<file path="src/rtl/pwm_pkg.sv">
// Shared types and constants for the PWM driver family.
package pwm_pkg;

  localparam int PWM_VAL_W = 10;
  localparam logic [PWM_VAL_W-1:0] PWM_VAL_MAX = 10'd1023;

  typedef enum logic [1:0] {
    IDLE,
    MEAS_HI,
    MEAS_LO
  } pwm_cap_state_t;

endpackage

</file>
<file path="src/rtl/cdc_sync_2ff.sv">
// Single-bit two-flop synchronizer for asynchronous inputs, reset to 0.
module cdc_sync_2ff (
  input  logic clk,
  input  logic rst,
  input  logic d,
  output logic q
);

  logic meta;

  always_ff @(posedge clk) begin
    if (rst) begin
      meta <= 1'b0;
      q    <= 1'b0;
    end else begin
      meta <= d;
      q    <= meta;
    end
  end

endmodule

</file>
<file path="src/rtl/drv_pwm_cap_10b.sv">
// PWM input capture: measures high width and rise-to-rise period of an async pin,
// reports a saturated 10-bit duty value per period and flags a stuck pin.
module drv_pwm_cap_10b #(
  parameter int CNT_W   = 16,
  parameter int TIMEOUT = 4096
) (
  input  logic             i_clk,
  input  logic             i_rst,
  input  logic             i_drv_port,
  output logic [CNT_W-1:0] o_high_cnt,
  output logic [CNT_W-1:0] o_period_cnt,
  output logic [9:0]       o_val,
  output logic             o_valid,
  output logic             o_timeout
);
  import pwm_pkg::*;

  localparam logic [CNT_W-1:0] CNT_ONE = CNT_W'(1);
  localparam logic [CNT_W-1:0] TO_LAST = CNT_W'(TIMEOUT - 1);
  localparam logic [CNT_W-1:0] VAL_CAP = CNT_W'(PWM_VAL_MAX);

  function automatic logic [CNT_W-1:0] sat_inc(input logic [CNT_W-1:0] x);
    return (x == '1) ? x : x + CNT_ONE;
  endfunction

  logic s2, s3;
  logic [2:0] warm;
  logic rise, fall, timeout_hit;
  pwm_cap_state_t state, state_nxt;
  logic [CNT_W-1:0] hcnt, pcnt, hlat, icnt;
  logic [CNT_W-1:0] hcnt_nxt, pcnt_nxt, hlat_nxt, icnt_nxt;
  logic [CNT_W-1:0] high_nxt, period_nxt;
  logic [9:0] val_nxt;
  logic valid_nxt, timeout_nxt;

  cdc_sync_2ff u_sync (
    .clk (i_clk),
    .rst (i_rst),
    .d   (i_drv_port),
    .q   (s2)
  );

  // Edges are ignored until s3 holds a real pin sample; otherwise a pin that is
  // high across reset would look like a fresh rise and publish a partial period.
  assign rise = warm[2] & s2 & ~s3;
  assign fall = warm[2] & ~s2 & s3;
  assign timeout_hit = ~(rise | fall) && (icnt == TO_LAST);

  always_comb begin
    state_nxt   = state;
    hcnt_nxt    = hcnt;
    pcnt_nxt    = pcnt;
    hlat_nxt    = hlat;
    high_nxt    = o_high_cnt;
    period_nxt  = o_period_cnt;
    val_nxt     = o_val;
    valid_nxt   = 1'b0;
    timeout_nxt = o_timeout;
    icnt_nxt    = (rise | fall) ? '0 : sat_inc(icnt);

    case (state)
      IDLE: begin
        if (rise) begin
          state_nxt = MEAS_HI;
          hcnt_nxt  = CNT_ONE;
          pcnt_nxt  = CNT_ONE;
        end
      end
      MEAS_HI: begin
        pcnt_nxt = sat_inc(pcnt);
        if (fall) begin
          state_nxt = MEAS_LO;
          hlat_nxt  = hcnt;
        end else begin
          hcnt_nxt = sat_inc(hcnt);
        end
      end
      MEAS_LO: begin
        if (rise) begin
          state_nxt   = MEAS_HI;
          high_nxt    = hlat;
          period_nxt  = pcnt;
          val_nxt     = (hlat > VAL_CAP) ? PWM_VAL_MAX : hlat[PWM_VAL_W-1:0];
          valid_nxt   = 1'b1;
          timeout_nxt = 1'b0;
          hcnt_nxt    = CNT_ONE;
          pcnt_nxt    = CNT_ONE;
        end else begin
          pcnt_nxt = sat_inc(pcnt);
        end
      end
      default: state_nxt = IDLE;
    endcase

    // Fires once: the idle counter passes TO_LAST and keeps counting while stuck.
    if (timeout_hit) begin
      state_nxt   = IDLE;
      high_nxt    = '0;
      period_nxt  = '0;
      val_nxt     = s2 ? PWM_VAL_MAX : '0;
      valid_nxt   = 1'b1;
      timeout_nxt = 1'b1;
    end
  end

  always_ff @(posedge i_clk) begin
    if (i_rst) begin
      s3           <= 1'b0;
      warm         <= '0;
      state        <= IDLE;
      hcnt         <= '0;
      pcnt         <= '0;
      hlat         <= '0;
      icnt         <= '0;
      o_high_cnt   <= '0;
      o_period_cnt <= '0;
      o_val        <= '0;
      o_valid      <= 1'b0;
      o_timeout    <= 1'b0;
    end else begin
      s3           <= s2;
      warm         <= {warm[1:0], 1'b1};
      state        <= state_nxt;
      hcnt         <= hcnt_nxt;
      pcnt         <= pcnt_nxt;
      hlat         <= hlat_nxt;
      icnt         <= icnt_nxt;
      o_high_cnt   <= high_nxt;
      o_period_cnt <= period_nxt;
      o_val        <= val_nxt;
      o_valid      <= valid_nxt;
      o_timeout    <= timeout_nxt;
    end
  end

endmodule

</file>
<file path="config.mk">
export PLATFORM = asap7
export DESIGN_NAME = drv_pwm_cap_10b
export DESIGN_NICKNAME = d
export VERILOG_FILES = /design/src/rtl/pwm_pkg.sv /design/src/rtl/cdc_sync_2ff.sv /design/src/rtl/drv_pwm_cap_10b.sv
export SDC_FILE = /design/constraint.sdc
export NUM_CORES = 1
export LEC_CHECK = 0
export BUFFER_PORTS_ARGS = -buffer_cell BUFx2_ASAP7_75t_R
export CORE_AREA = 2.5 2.5 14 22.7
export CORNER = BC
export CTS_CLUSTER_DIAMETER = 30
export DETAILED_ROUTE_END_ITERATION = 16
export DIE_AREA = 0 0 16.5 25.2
export PLACE_DENSITY = 0.53
export SLEW_MARGIN = 5
export SYNTH_ARGS = -nofsm -noshare
export SYNTH_HDL_FRONTEND = slang
export SYNTH_HIERARCHICAL = 1
export SYNTH_MINIMUM_KEEP_SIZE = 0
export SYNTH_SLANG_ARGS = --single-unit
</file>
<file path="constraint.sdc">
# times in ps, capacitances in fF
create_clock -name i_clk -period 490 [get_ports i_clk]
set_input_delay 49 -clock i_clk [delete_from_list [all_inputs] [get_ports i_clk]]
set_output_delay 49 -clock i_clk [all_outputs]
set_load 3 [all_outputs]
</file>
==> results_dict.tcl, run 1 <==
set metrics [dict create \
    run_status "finished, final reports clean" \
    drc 0 \
    cts_buffers 17 \
    rows 74 \
    via_per_inst 6.534 \
    numPortBuffers 46 \
    drive_gt1_frac 0.3046 \
    cts_sinks 116 \
    start_util 0.3438 \
    first_pass_iters 4 \
    leakage_nw 58.09 \
    first_global_vias 4858 \
    slew_headroom 0.5193 \
    drv_slew 0 \
    wl_per_cell_um 1.876 \
    hold_viol 0 \
    required_ps 548 \
    cp_data_arrival_time_ps 390 \
    ant_nets 0 \
    tns_ps 0 \
    path_cells "OR5x1 -> NOR3x1 -> AND4x1 -> NOR2x1 -> OA211x2" \
    peakVddDrop_mv 2.588 \
    cts_buffer_depth 2 \
    netlist_area_um2 78.63 \
    criticalPathCategory "reg -> reg" \
    core-area_um2 228.7 \
    final_cell_mix "116 x DFFHQNx1, 88 x INVx1, 65 x NAND2x1, 65 x OA211x2, 49 x BUFx2" \
    clock_skew_ps 4.549 \
    critPathLaunchType "register" \
    max_cap_viol_count 0 \
    die_h_um 25.20 \
    ys.flop_type "DFFHQNx1" \
    nFillCells 1096 \
    final_util 0.3885 \
    hold_path_class "in -> reg" \
    setup_viol_count_final 0 \
    die_x_um 16.50 \
    powerDensity_nw_per_um2 9103 \
    dpl_cell_area_um2 83.47 \
    ios 47 \
    yosysWarningCount 33 \
    ys_seq_elements 116 \
    overflow 0 \
    max_freq_ghz 3.011 \
    cts.htree.levels 4 \
    synth_cells 608 \
    seq_area_frac_synth 0.4302 \
    cpPeakStageDelay_ps 73 \
    grt_pass1_wl_mm 2.397 \
    place.gp.congestion 0.5362 \
    layout_min_cycle_time_ps 332.1 \
    cts_setup_buffers 0 \
    avgSynthCellArea_um2 0.1293 \
    grtUsageTotal 0.04479 \
    design_area_um2 88.85 \
    layout_commonest_cell "DFFHQNx1" \
    crit_fanout 34 \
    dieArea_um2 415.8 \
    areaGrowthSynthToFinish_pct 13.00 \
    drt-initial-drc-count 168 \
    insertion_delay_ps 63 \
    clkTransAtPathRegs_ps 11 \
    grt_max_degree 46 \
    worst_pin_slew_ps 153.8 \
    tritoncts "built" \
    ys_types 33 \
    antenna-diode-count 0 \
    nets 640 \
    grt_setup_unrepaired "false" \
    totalWireLength_mm 1.497 \
    synthesis.nets 611 \
    cp_slowest_cell "NOR2x1" \
    dpl.hpwl_mm 1.089 \
    clockRootBuffer "BUFx4" \
    async_reset_ff_frac 0 \
    vias 5214 \
    critPathCaptureType "register" \
    finalCritPeriodShare 0.6778 \
]
state kept, by name (all words and copies together), names as in the netlist:
name / flops
warm: 3
s3: 1
u_sync/q: 1
o_timeout: 1
state: 2
icnt: 16
o_valid: 1
hlat: 16
u_sync/meta: 1
pcnt: 16
o_val: 10
hcnt: 16
o_high_cnt: 16
o_period_cnt: 16
cells in the mapped netlist, types with 2 or more instances:
cell	instances	area share
NOR2x1	20	0.022
OR3x1	33	0.037
INVx1	88	0.049
AND2x2	13	0.014
DFFHQNx1	116	0.43
AOI21x1	26	0.039
OA211x2	65	0.096
OR2x2	19	0.021
OAI21x1	17	0.025
OR5x1	9	0.013
AOI211x1	3	0.0067
XNOR2x2	4	0.0082
AND4x1	8	0.010
AND5x1	4	0.0059
AND3x1	19	0.021
AO21x1	16	0.018
BUFx2	30	0.028
AO32x1	7	0.010
BUFx3	7	0.0078
AOI221x1	2	0.0052
OR4x1	14	0.018
OA21x2	10	0.013
OA31x2	2	0.0056
NOR3x1	3	0.0061
NAND2x1	65	0.072
metrics by stage:
| stage | setup slack [ps] | instances | power, W | hold WS (ps) |
|---|---|---|---|---|
| floorplan | 264.8 | 608 | 0.0003866 | 32.41 |
| global placement | 157.7 | 765 | 0.0003876 | 33.29 |
| detailed placement | 152.9 | 765 | 0.0003879 | 33.29 |
| CTS | 157.9 | 798 | 0.0008140 | 7.751 |
| global route | 143.9 | 798 | 0.0008276 | 6.699 |
| finish | 157.9 | 798 | 0.0008088 | 10.37 |
layout make-up:
class / instances / area, µm² / area share
clock buffer: 27 / 4.913 / 0.05530
multi-input combinational: 364 / 37.84 / 0.4258
tap: 148 / 4.316 / 0.04857
inverter: 89 / 3.907 / 0.04398
timing repair buffer: 49 / 3.660 / 0.04119
clock inverter: 5 / 0.3937 / 0.004431
sequential: 116 / 33.83 / 0.3807
report_power, final:
part	internal (W)	switching [W]
clock network	0.000277	0.000154
logic	0.00000471	0.0000107
registers	0.000360	0.00000208
final timing paths:
| kind | startpoint | end | slack [ps] | cells past startpoint |
|---|---|---|---|---|
| hold reg to reg | warm[0] | warm[1] | 31 | 1 |
| hold / removal | i_drv_port | u_sync/meta | 10 | 3 |
| setup / recovery | icnt[0] | o_period_cnt[0] | 158 | 5 |
| setup reg to reg | icnt[0] | o_period_cnt[0] | 158 | 5 |
worst max-delay path, delay by kind of cell (launching register included):
kind / cells / cell delay [ps]
compound gates: 1 / 63
simple gates: 4 / 204
flops: 1 / 49
layer usage:
layer,GRT usage,vias to the layer above,routed length [µm]
M7,0,-,0
M6,0,0,0
M5,0.01274,0,27
M4,0.01904,29,114
M3,0.08955,218,742
M2,0.09675,2821,612
M1,-,2146,-
what timing repair did:
| action | in CTS | in global routing |
|---|---|---|
| endpoints found under the hold margin | 1 | 0 |
| resized for setup | 0 | 0 |
| hold buffers | 1 | 0 |
cells by family (layout without fill, tap and decap cells):
kind of cell    count (synthesis)  in the layout  synth area share
xor+xnor                        4              4          0.008159
buf+inv                       128            170           0.08863
compound gates                151            151            0.2255
simple gates                  209            209            0.2475
flops                         116            116            0.4302
Note: power is estimated with default switching activity, not from simulation.
==> run 2, diff against run 1 <==
--- a/config.mk
+++ b/config.mk
@@ -5,12 +5,13 @@
 export SDC_FILE = /design/constraint.sdc
 export NUM_CORES = 1
 export LEC_CHECK = 0
+export ABC_AREA = 1
 export BUFFER_PORTS_ARGS = -buffer_cell BUFx2_ASAP7_75t_R
-export CORE_AREA = 2.5 2.5 14 22.7
+export CORE_AREA = 2.5 2.5 14.6 23.8
 export CORNER = BC
 export CTS_CLUSTER_DIAMETER = 30
 export DETAILED_ROUTE_END_ITERATION = 16
-export DIE_AREA = 0 0 16.5 25.2
+export DIE_AREA = 0 0 17.1 26.3
 export PLACE_DENSITY = 0.53
 export SLEW_MARGIN = 5
 export SYNTH_ARGS = -nofsm -noshare
==> constraint.sdc (replaced) <==
# times in ps, capacitances in fF
create_clock -name i_clk -period 330 [get_ports i_clk]
set_input_delay 33 -clock i_clk [delete_from_list [all_inputs] [get_ports i_clk]]
set_output_delay 33 -clock i_clk [all_outputs]
set_load 3 [all_outputs]
==> results_dict.tcl, run 2 <==
set metrics [dict create \
    ant_nets 0 \
    swShare 0.2021 \
    seq_area_frac_synth 0.3842 \
    powerDensity_nw_per_um2 13450 \
    ios 47 \
    drt-initial-drc-count 60 \
    max_cap_viol_count 0 \
    hold_viol 0 \
    seqPwrFrac 0.400 \
    drive_gt1_frac 0.2461 \
    die_x_um 17.10 \
    insertion_delay_ps 62 \
    cts_sinks 116 \
    peakVddDrop_mv 4.668 \
    drt-m2-wl_um 588 \
    ys_top_cells_by_count "116 x DFFHQNx1, 102 x INVx1, 99 x NOR2x1, 86 x AOI21x1, 66 x AO21x1" \
    synth_cells 711 \
    path_cells "INVx1 -> NAND2x2 -> NOR2x1 -> AOI21x1 -> INVx4 -> OAI21x1 -> AND2x2 -> NOR2x1" \
    max_freq_ghz 4.127 \
    clockRootBuffer "BUFx4" \
    synthesis.nets 714 \
    synth_area_leaders "DFFHQNx1 38%, AOI21x1 11%, NOR2x1 9.8%" \
    min_from "i_rst" \
    drv_slew 0 \
    hold_path_end "icnt[14]" \
    place.gp.congestion 0.5260 \
    grt_setup_unrepaired "false" \
    numPortBuffers 46 \
    p_int_w 0.001075 \
    min_path_cells 5 \
    design_area_um2 100.2 \
    cp_slowest_cell "DFFHQNx1" \
    core-area_um2 253.6 \
    async_reset_ff_frac 0 \
    critPathCaptureType "register" \
    totalWireLength_mm 1.696 \
    p_switching_w 0.0002722 \
    grt_max_degree 45 \
    tritoncts "built" \
    cts.htree.levels 4 \
    synth_top_area_cell "DFFHQNx1" \
    grt_pass1_wl_mm 2.709 \
    dpl.hpwl_mm 1.309 \
    layout_min_cycle_time_ps 242.3 \
    cts_setup_buffers 0 \
    run_status "finished, final reports clean" \
    areaGrowthSynthToFinish_pct 13.81 \
    crit-reg2reg-launch "state[0]" \
    finalCritPeriodShare 0.7343 \
    critPathLaunchType "register" \
    first_global_vias 5407 \
    via_per_inst 5.912 \
    highest_layer "M5" \
    grtUsageTotal 0.04687 \
    cts_hold_buf 2 \
    cts_buffer_depth 2 \
    post_cts_resized 0 \
    synth.most_common_cell "DFFHQNx1" \
    layout_commonest_cell "DFFHQNx1" \
    die_h_um 26.30 \
    ys_types 30 \
    synth_top_area_frac 0.3842 \
    r2r_cells 8 \
    cpPeakStageDelay_ps 48 \
    first_pass_iters 3 \
    setup_viol_count_final 0 \
    worst_pin_slew_ps 148.5 \
    ys_seq_elements 116 \
    drc 0 \
    m4_length_um 80 \
    criticalPathCategory "reg -> reg" \
    start_util 0.3471 \
    rrSetupSlack_ps 88 \
    antenna-diode-count 0 \
    dpl_cell_area_um2 93.55 \
    crit_fanout 15 \
    tns_ps 0 \
    rows 78 \
    yosysWarningCount 33 \
    leakage_nw 62.57 \
    avgSynthCellArea_um2 0.1238 \
    nets 754 \
    startpoint "state[0]" \
    dieArea_um2 449.7 \
    pwr-share-comb 0.026 \
    final_cell_mix "116 x DFFHQNx1, 102 x INVx1, 99 x NOR2x1" \
    cp_data_arrival_time_ps 295 \
    clkTransAtPathRegs_ps 11 \
    wl_per_cell_um 1.843 \
    ys.flop_type "DFFHQNx1" \
    slew_headroom 0.5361 \
    netlist_area_um2 88.03 \
    overflow 0 \
    cp_common_cell "NOR2x1" \
    m3WireLength_um 975 \
    cts_buffers 17 \
    vias 5439 \
    pwr-share-clk 0.574 \
    reg2reg_to "hcnt[1]" \
    required_ps 382 \
    hold_path_class "in -> reg" \
    clock_skew_ps 3.911 \
]
-- run 2: worst max-delay path by stage --
stage	to	slack (ps)	cells after the start
after CTS	hcnt[1]	91	8
final	hcnt[1]	88	8
after detailed placement	hcnt[1]	87	8
after floorplan	hcnt[13]	123	9
after global placement	hcnt[1]	90	8
after global routing	hcnt[1]	79	8
-- run 2: cell type report --
cell class / count / area (µm²)
Multi-Input combinational cell: 453 / 46.39
Clock inverter: 6 / 0.4957
Timing Repair Buffer: 54 / 4.024
Clock buffer: 26 / 6.007
Fill cell: 1239 / 153.4
Sequential cell: 116 / 33.83
Tap cell: 156 / 4.549
Inverter: 109 / 4.899
-- run 2: metal layers --
layer / up-vias / track usage
M1: 2304 / -
M2: 2955 / 0.08191
M5: 0 / 0.01587
M4: 44 / 0.01603
M3: 136 / 0.1108
M6: 0 / 0
M7: - / 0
-- run 2: per-stage QoR --
stage	hold WS [ps]	total power, W	worst slack, ps	instances	utilization
CTS	4.020	0.001358	90.75	920	0.3951
detailed placement	33.71	0.0005898	87.29	886	0.3689
finish	5.383	0.001347	87.69	920	0.3951
global placement	33.31	0.0005893	90.25	886	0.3689
floorplan	27.52	0.0005877	122.8	711	-
global route	3.031	0.001377	78.76	920	0.3951
-- run 2: worst max-delay path: cells and delay by family, from the launching register on --
| family | cells | cell delay, ps |
|---|---|---|
| flops | 1 | 48 |
| buf+inv | 2 | 31 |
| compound gates | 2 | 64 |
| simple gates | 4 | 83 |
-- run 2: logic make-up after synthesis --
family	count (synthesis)	share of synthesized area
flip-flops	116	0.3842
XOR/XNOR	15	0.02733
AND/OR/NAND/NOR	252	0.2756
AO/OA/AOI/OAI	186	0.2234
buffers and inverters	142	0.08943
-- run 2: power by group through the flow --
stage / Clock [W] / Sequential, W / Combinational (W)
after floorplan: 0 / 0.000555 / 0.0000330
final: 0.000773 / 0.000539 / 0.0000345
after global placement: 0 / 0.000555 / 0.0000341
after CTS: 0.000783 / 0.000539 / 0.0000350
after global routing: 0.000802 / 0.000539 / 0.0000364
after detailed placement: 0 / 0.000555 / 0.0000345
==> run 3, diff against run 2 <==
--- a/config.mk
+++ b/config.mk
@@ -5,14 +5,14 @@
 export SDC_FILE = /design/constraint.sdc
 export NUM_CORES = 1
 export LEC_CHECK = 0
-export ABC_AREA = 1
+export ABC_AREA = 0
 export BUFFER_PORTS_ARGS = -buffer_cell BUFx2_ASAP7_75t_R
-export CORE_AREA = 2.5 2.5 14.6 23.8
+export CORE_AREA = 2.5 2.5 14 22.7
 export CORNER = BC
 export CTS_CLUSTER_DIAMETER = 30
 export DETAILED_ROUTE_END_ITERATION = 16
-export DIE_AREA = 0 0 17.1 26.3
-export PLACE_DENSITY = 0.53
+export DIE_AREA = 0 0 16.5 25.2
+export PLACE_DENSITY = 0.54
 export SLEW_MARGIN = 5
 export SYNTH_ARGS = -nofsm -noshare
 export SYNTH_HDL_FRONTEND = slang
==> constraint.sdc (replaced) <==
# times in ps, capacitances in fF
create_clock -name i_clk -period 210 [get_ports i_clk]
set_input_delay 21 -clock i_clk [delete_from_list [all_inputs] [get_ports i_clk]]
set_output_delay 21 -clock i_clk [all_outputs]
set_load 3 [all_outputs]
==> results_dict.tcl, run 3 (same netlist as run 1, synthesis figures left out) <==
set metrics [dict create \
    design_area_um2 95.56 \
    vias 5464 \
    ant_nets 0 \
    seqPwrFrac 0.431 \
    hold_path_end "pcnt[2]" \
    totalWireLength_mm 1.546 \
    leakage_nw 67.93 \
    pwr-share-comb 0.024 \
    nFillCells 1138 \
    max_freq_ghz 4.782 \
    first_pass_iters 4 \
    start_util 0.3438 \
    startpoint "pcnt[4]" \
    slew_headroom 0.7483 \
    clock_skew_ps 4.048 \
    layout_min_cycle_time_ps 209.1 \
    r2r_cells 5 \
    final_cell_mix "116 x DFFHQNx1, 87 x INVx1, 65 x NAND2x1, 65 x OA211x2, 53 x BUFx2" \
    antenna-diode-count 0 \
    powerDensity_nw_per_um2 20440 \
    clkTransAtPathRegs_ps 11 \
    max_cap_viol_count 0 \
    nets 703 \
    cts.htree.levels 4 \
    path_cells "OR5x1 -> OR5x1 -> OR3x1 -> OR4x1 -> OA211x2" \
    tritoncts "built" \
    p_int_w 0.001560 \
    worst_pin_slew_ps 80.55 \
    cts_buffer_depth 2 \
    criticalPathCategory "reg -> reg" \
    via_per_inst 6.353 \
    drv_slew 0 \
    grtUsageTotal 0.04651 \
    grt_max_degree 35 \
    swShare 0.2015 \
    p_switching_w 0.0003937 \
    numPortBuffers 46 \
    cts_buffers 17 \
    min_path_cells 4 \
    insertion_delay_ps 62 \
    multi_input_area_um2 38.13 \
    dieArea_um2 415.8 \
    rrSetupSlack_ps 0.9 \
    layout_commonest_cell "DFFHQNx1" \
    crit-reg2reg-launch "pcnt[4]" \
    drc 0 \
    grt_setup_unrepaired "true" \
    finalCritPeriodShare 0.9958 \
    run_status "finished, final reports clean" \
    critPathLaunchType "register" \
    reg2reg_to "pcnt[11]" \
    dpl_cell_area_um2 89.08 \
    clockRootBuffer "BUFx4" \
    final_util 0.4178 \
    critPathCaptureType "register" \
    drive_gt1_frac 0.3666 \
    rows 74 \
    areaGrowthSynthToFinish_pct 21.53 \
    pwr-share-clk 0.545 \
    regArea_um2 33.83 \
    die_x_um 16.50 \
    die_h_um 25.20 \
    cp_common_cell "OR5x1" \
    setup_viol_count_final 0 \
    cts_sinks 116 \
    core-area_um2 228.7 \
    hold_path_class "in -> reg" \
    first_global_vias 5212 \
    min_from "i_rst" \
    drt-initial-drc-count 183 \
    cp_slowest_cell "OR5x1" \
    wl_per_cell_um 1.798 \
    peakVddDrop_mv 5.550 \
    ios 47 \
    crit_fanout 5 \
    dpl.hpwl_mm 1.139 \
    cp_data_arrival_time_ps 268 \
    overflow 0 \
    grt_pass1_wl_mm 2.501 \
    required_ps 269 \
    cpPeakStageDelay_ps 44 \
    hold_viol 0 \
    place.gp.congestion 0.5600 \
]
-- run 3: critical path, delay by kind of cell, from the launching register on --
| kind | cells | cell delay [ps] |
|---|---|---|
| AND/OR/NAND/NOR | 4 | 141 |
| flip-flops | 1 | 38 |
| AO/OA/AOI/OAI | 1 | 25 |
-- run 3: per-stage QoR --
stage	hold slack [ps]	power, W	cells	setup TNS (ps)	worst slack (ps)
after floorplan	16.21	0.0009023	608	-358.8	-11.79
after global placement	33.58	0.0009114	819	-9.039	-4.986
after detailed placement	33.56	0.0009118	819	-21.96	-6.097
after CTS	1.801	0.001970	856	-0.5452	-0.5452
after global routing	0.8714	0.001998	860	-7.224	-4.191
final	2.302	0.001953	860	0	0.8763
-- run 3: metal layers --
| metal | track usage | vias up | part of all wire | routed length [µm] |
|---|---|---|---|---|
| M7 | 0 | - | 0 | 0 |
| M5 | 0.01455 | 0 | 0.021 | 32 |
| M4 | 0.01866 | 41 | 0.070 | 108 |
| M2 | 0.09748 | 2966 | 0.40 | 613 |
| M3 | 0.09526 | 185 | 0.51 | 792 |
| M6 | 0 | 0 | 0 | 0 |
| M1 | - | 2272 | - | - |
-- run 3: final cells by class --
type	count	area share
clock buffers	27	0.05523
clock inverters	4	0.003357
inverters	89	0.04104
multi-input cells	365	0.3990
flip-flops and latches	116	0.3540
well taps	148	0.04516
repair buffers	111	0.1022
-- run 3: how the worst max path moves through the flow --
stage               end  cells past startpoint
6_report       pcnt[11]                      5
5_1_grt        pcnt[11]                      5
4_1_cts        pcnt[11]                      5
3_5_place_dp   pcnt[11]                      5
3_3_place_gp   pcnt[11]                      5
2_1_floorplan  pcnt[11]                      6
-- run 3: power by group through the flow --
stage          logic (W)  clock network [W]  registers [W]
2_1_floorplan  0.0000343                  0       0.000868
3_3_place_gp   0.0000448                  0       0.000867
3_5_place_dp   0.0000452                  0       0.000867
4_1_cts        0.0000476            0.00108       0.000842
5_1_grt        0.0000499            0.00111       0.000841
6_report       0.0000470            0.00106       0.000842
-- run 3: timing repair --
| item | 4_1_cts | 5_1_grt |
|---|---|---|
| hold buffers | 6 | 0 |
| pin swaps | 4 | 9 |
| gates resized for setup | 0 | 1 |
| endpoints found under the hold margin | 15 | 0 |
| setup buffers | 0 | 3 |
| gates cloned | 0 | 1 |
| setup endpoints to repair | 3 | 26 |
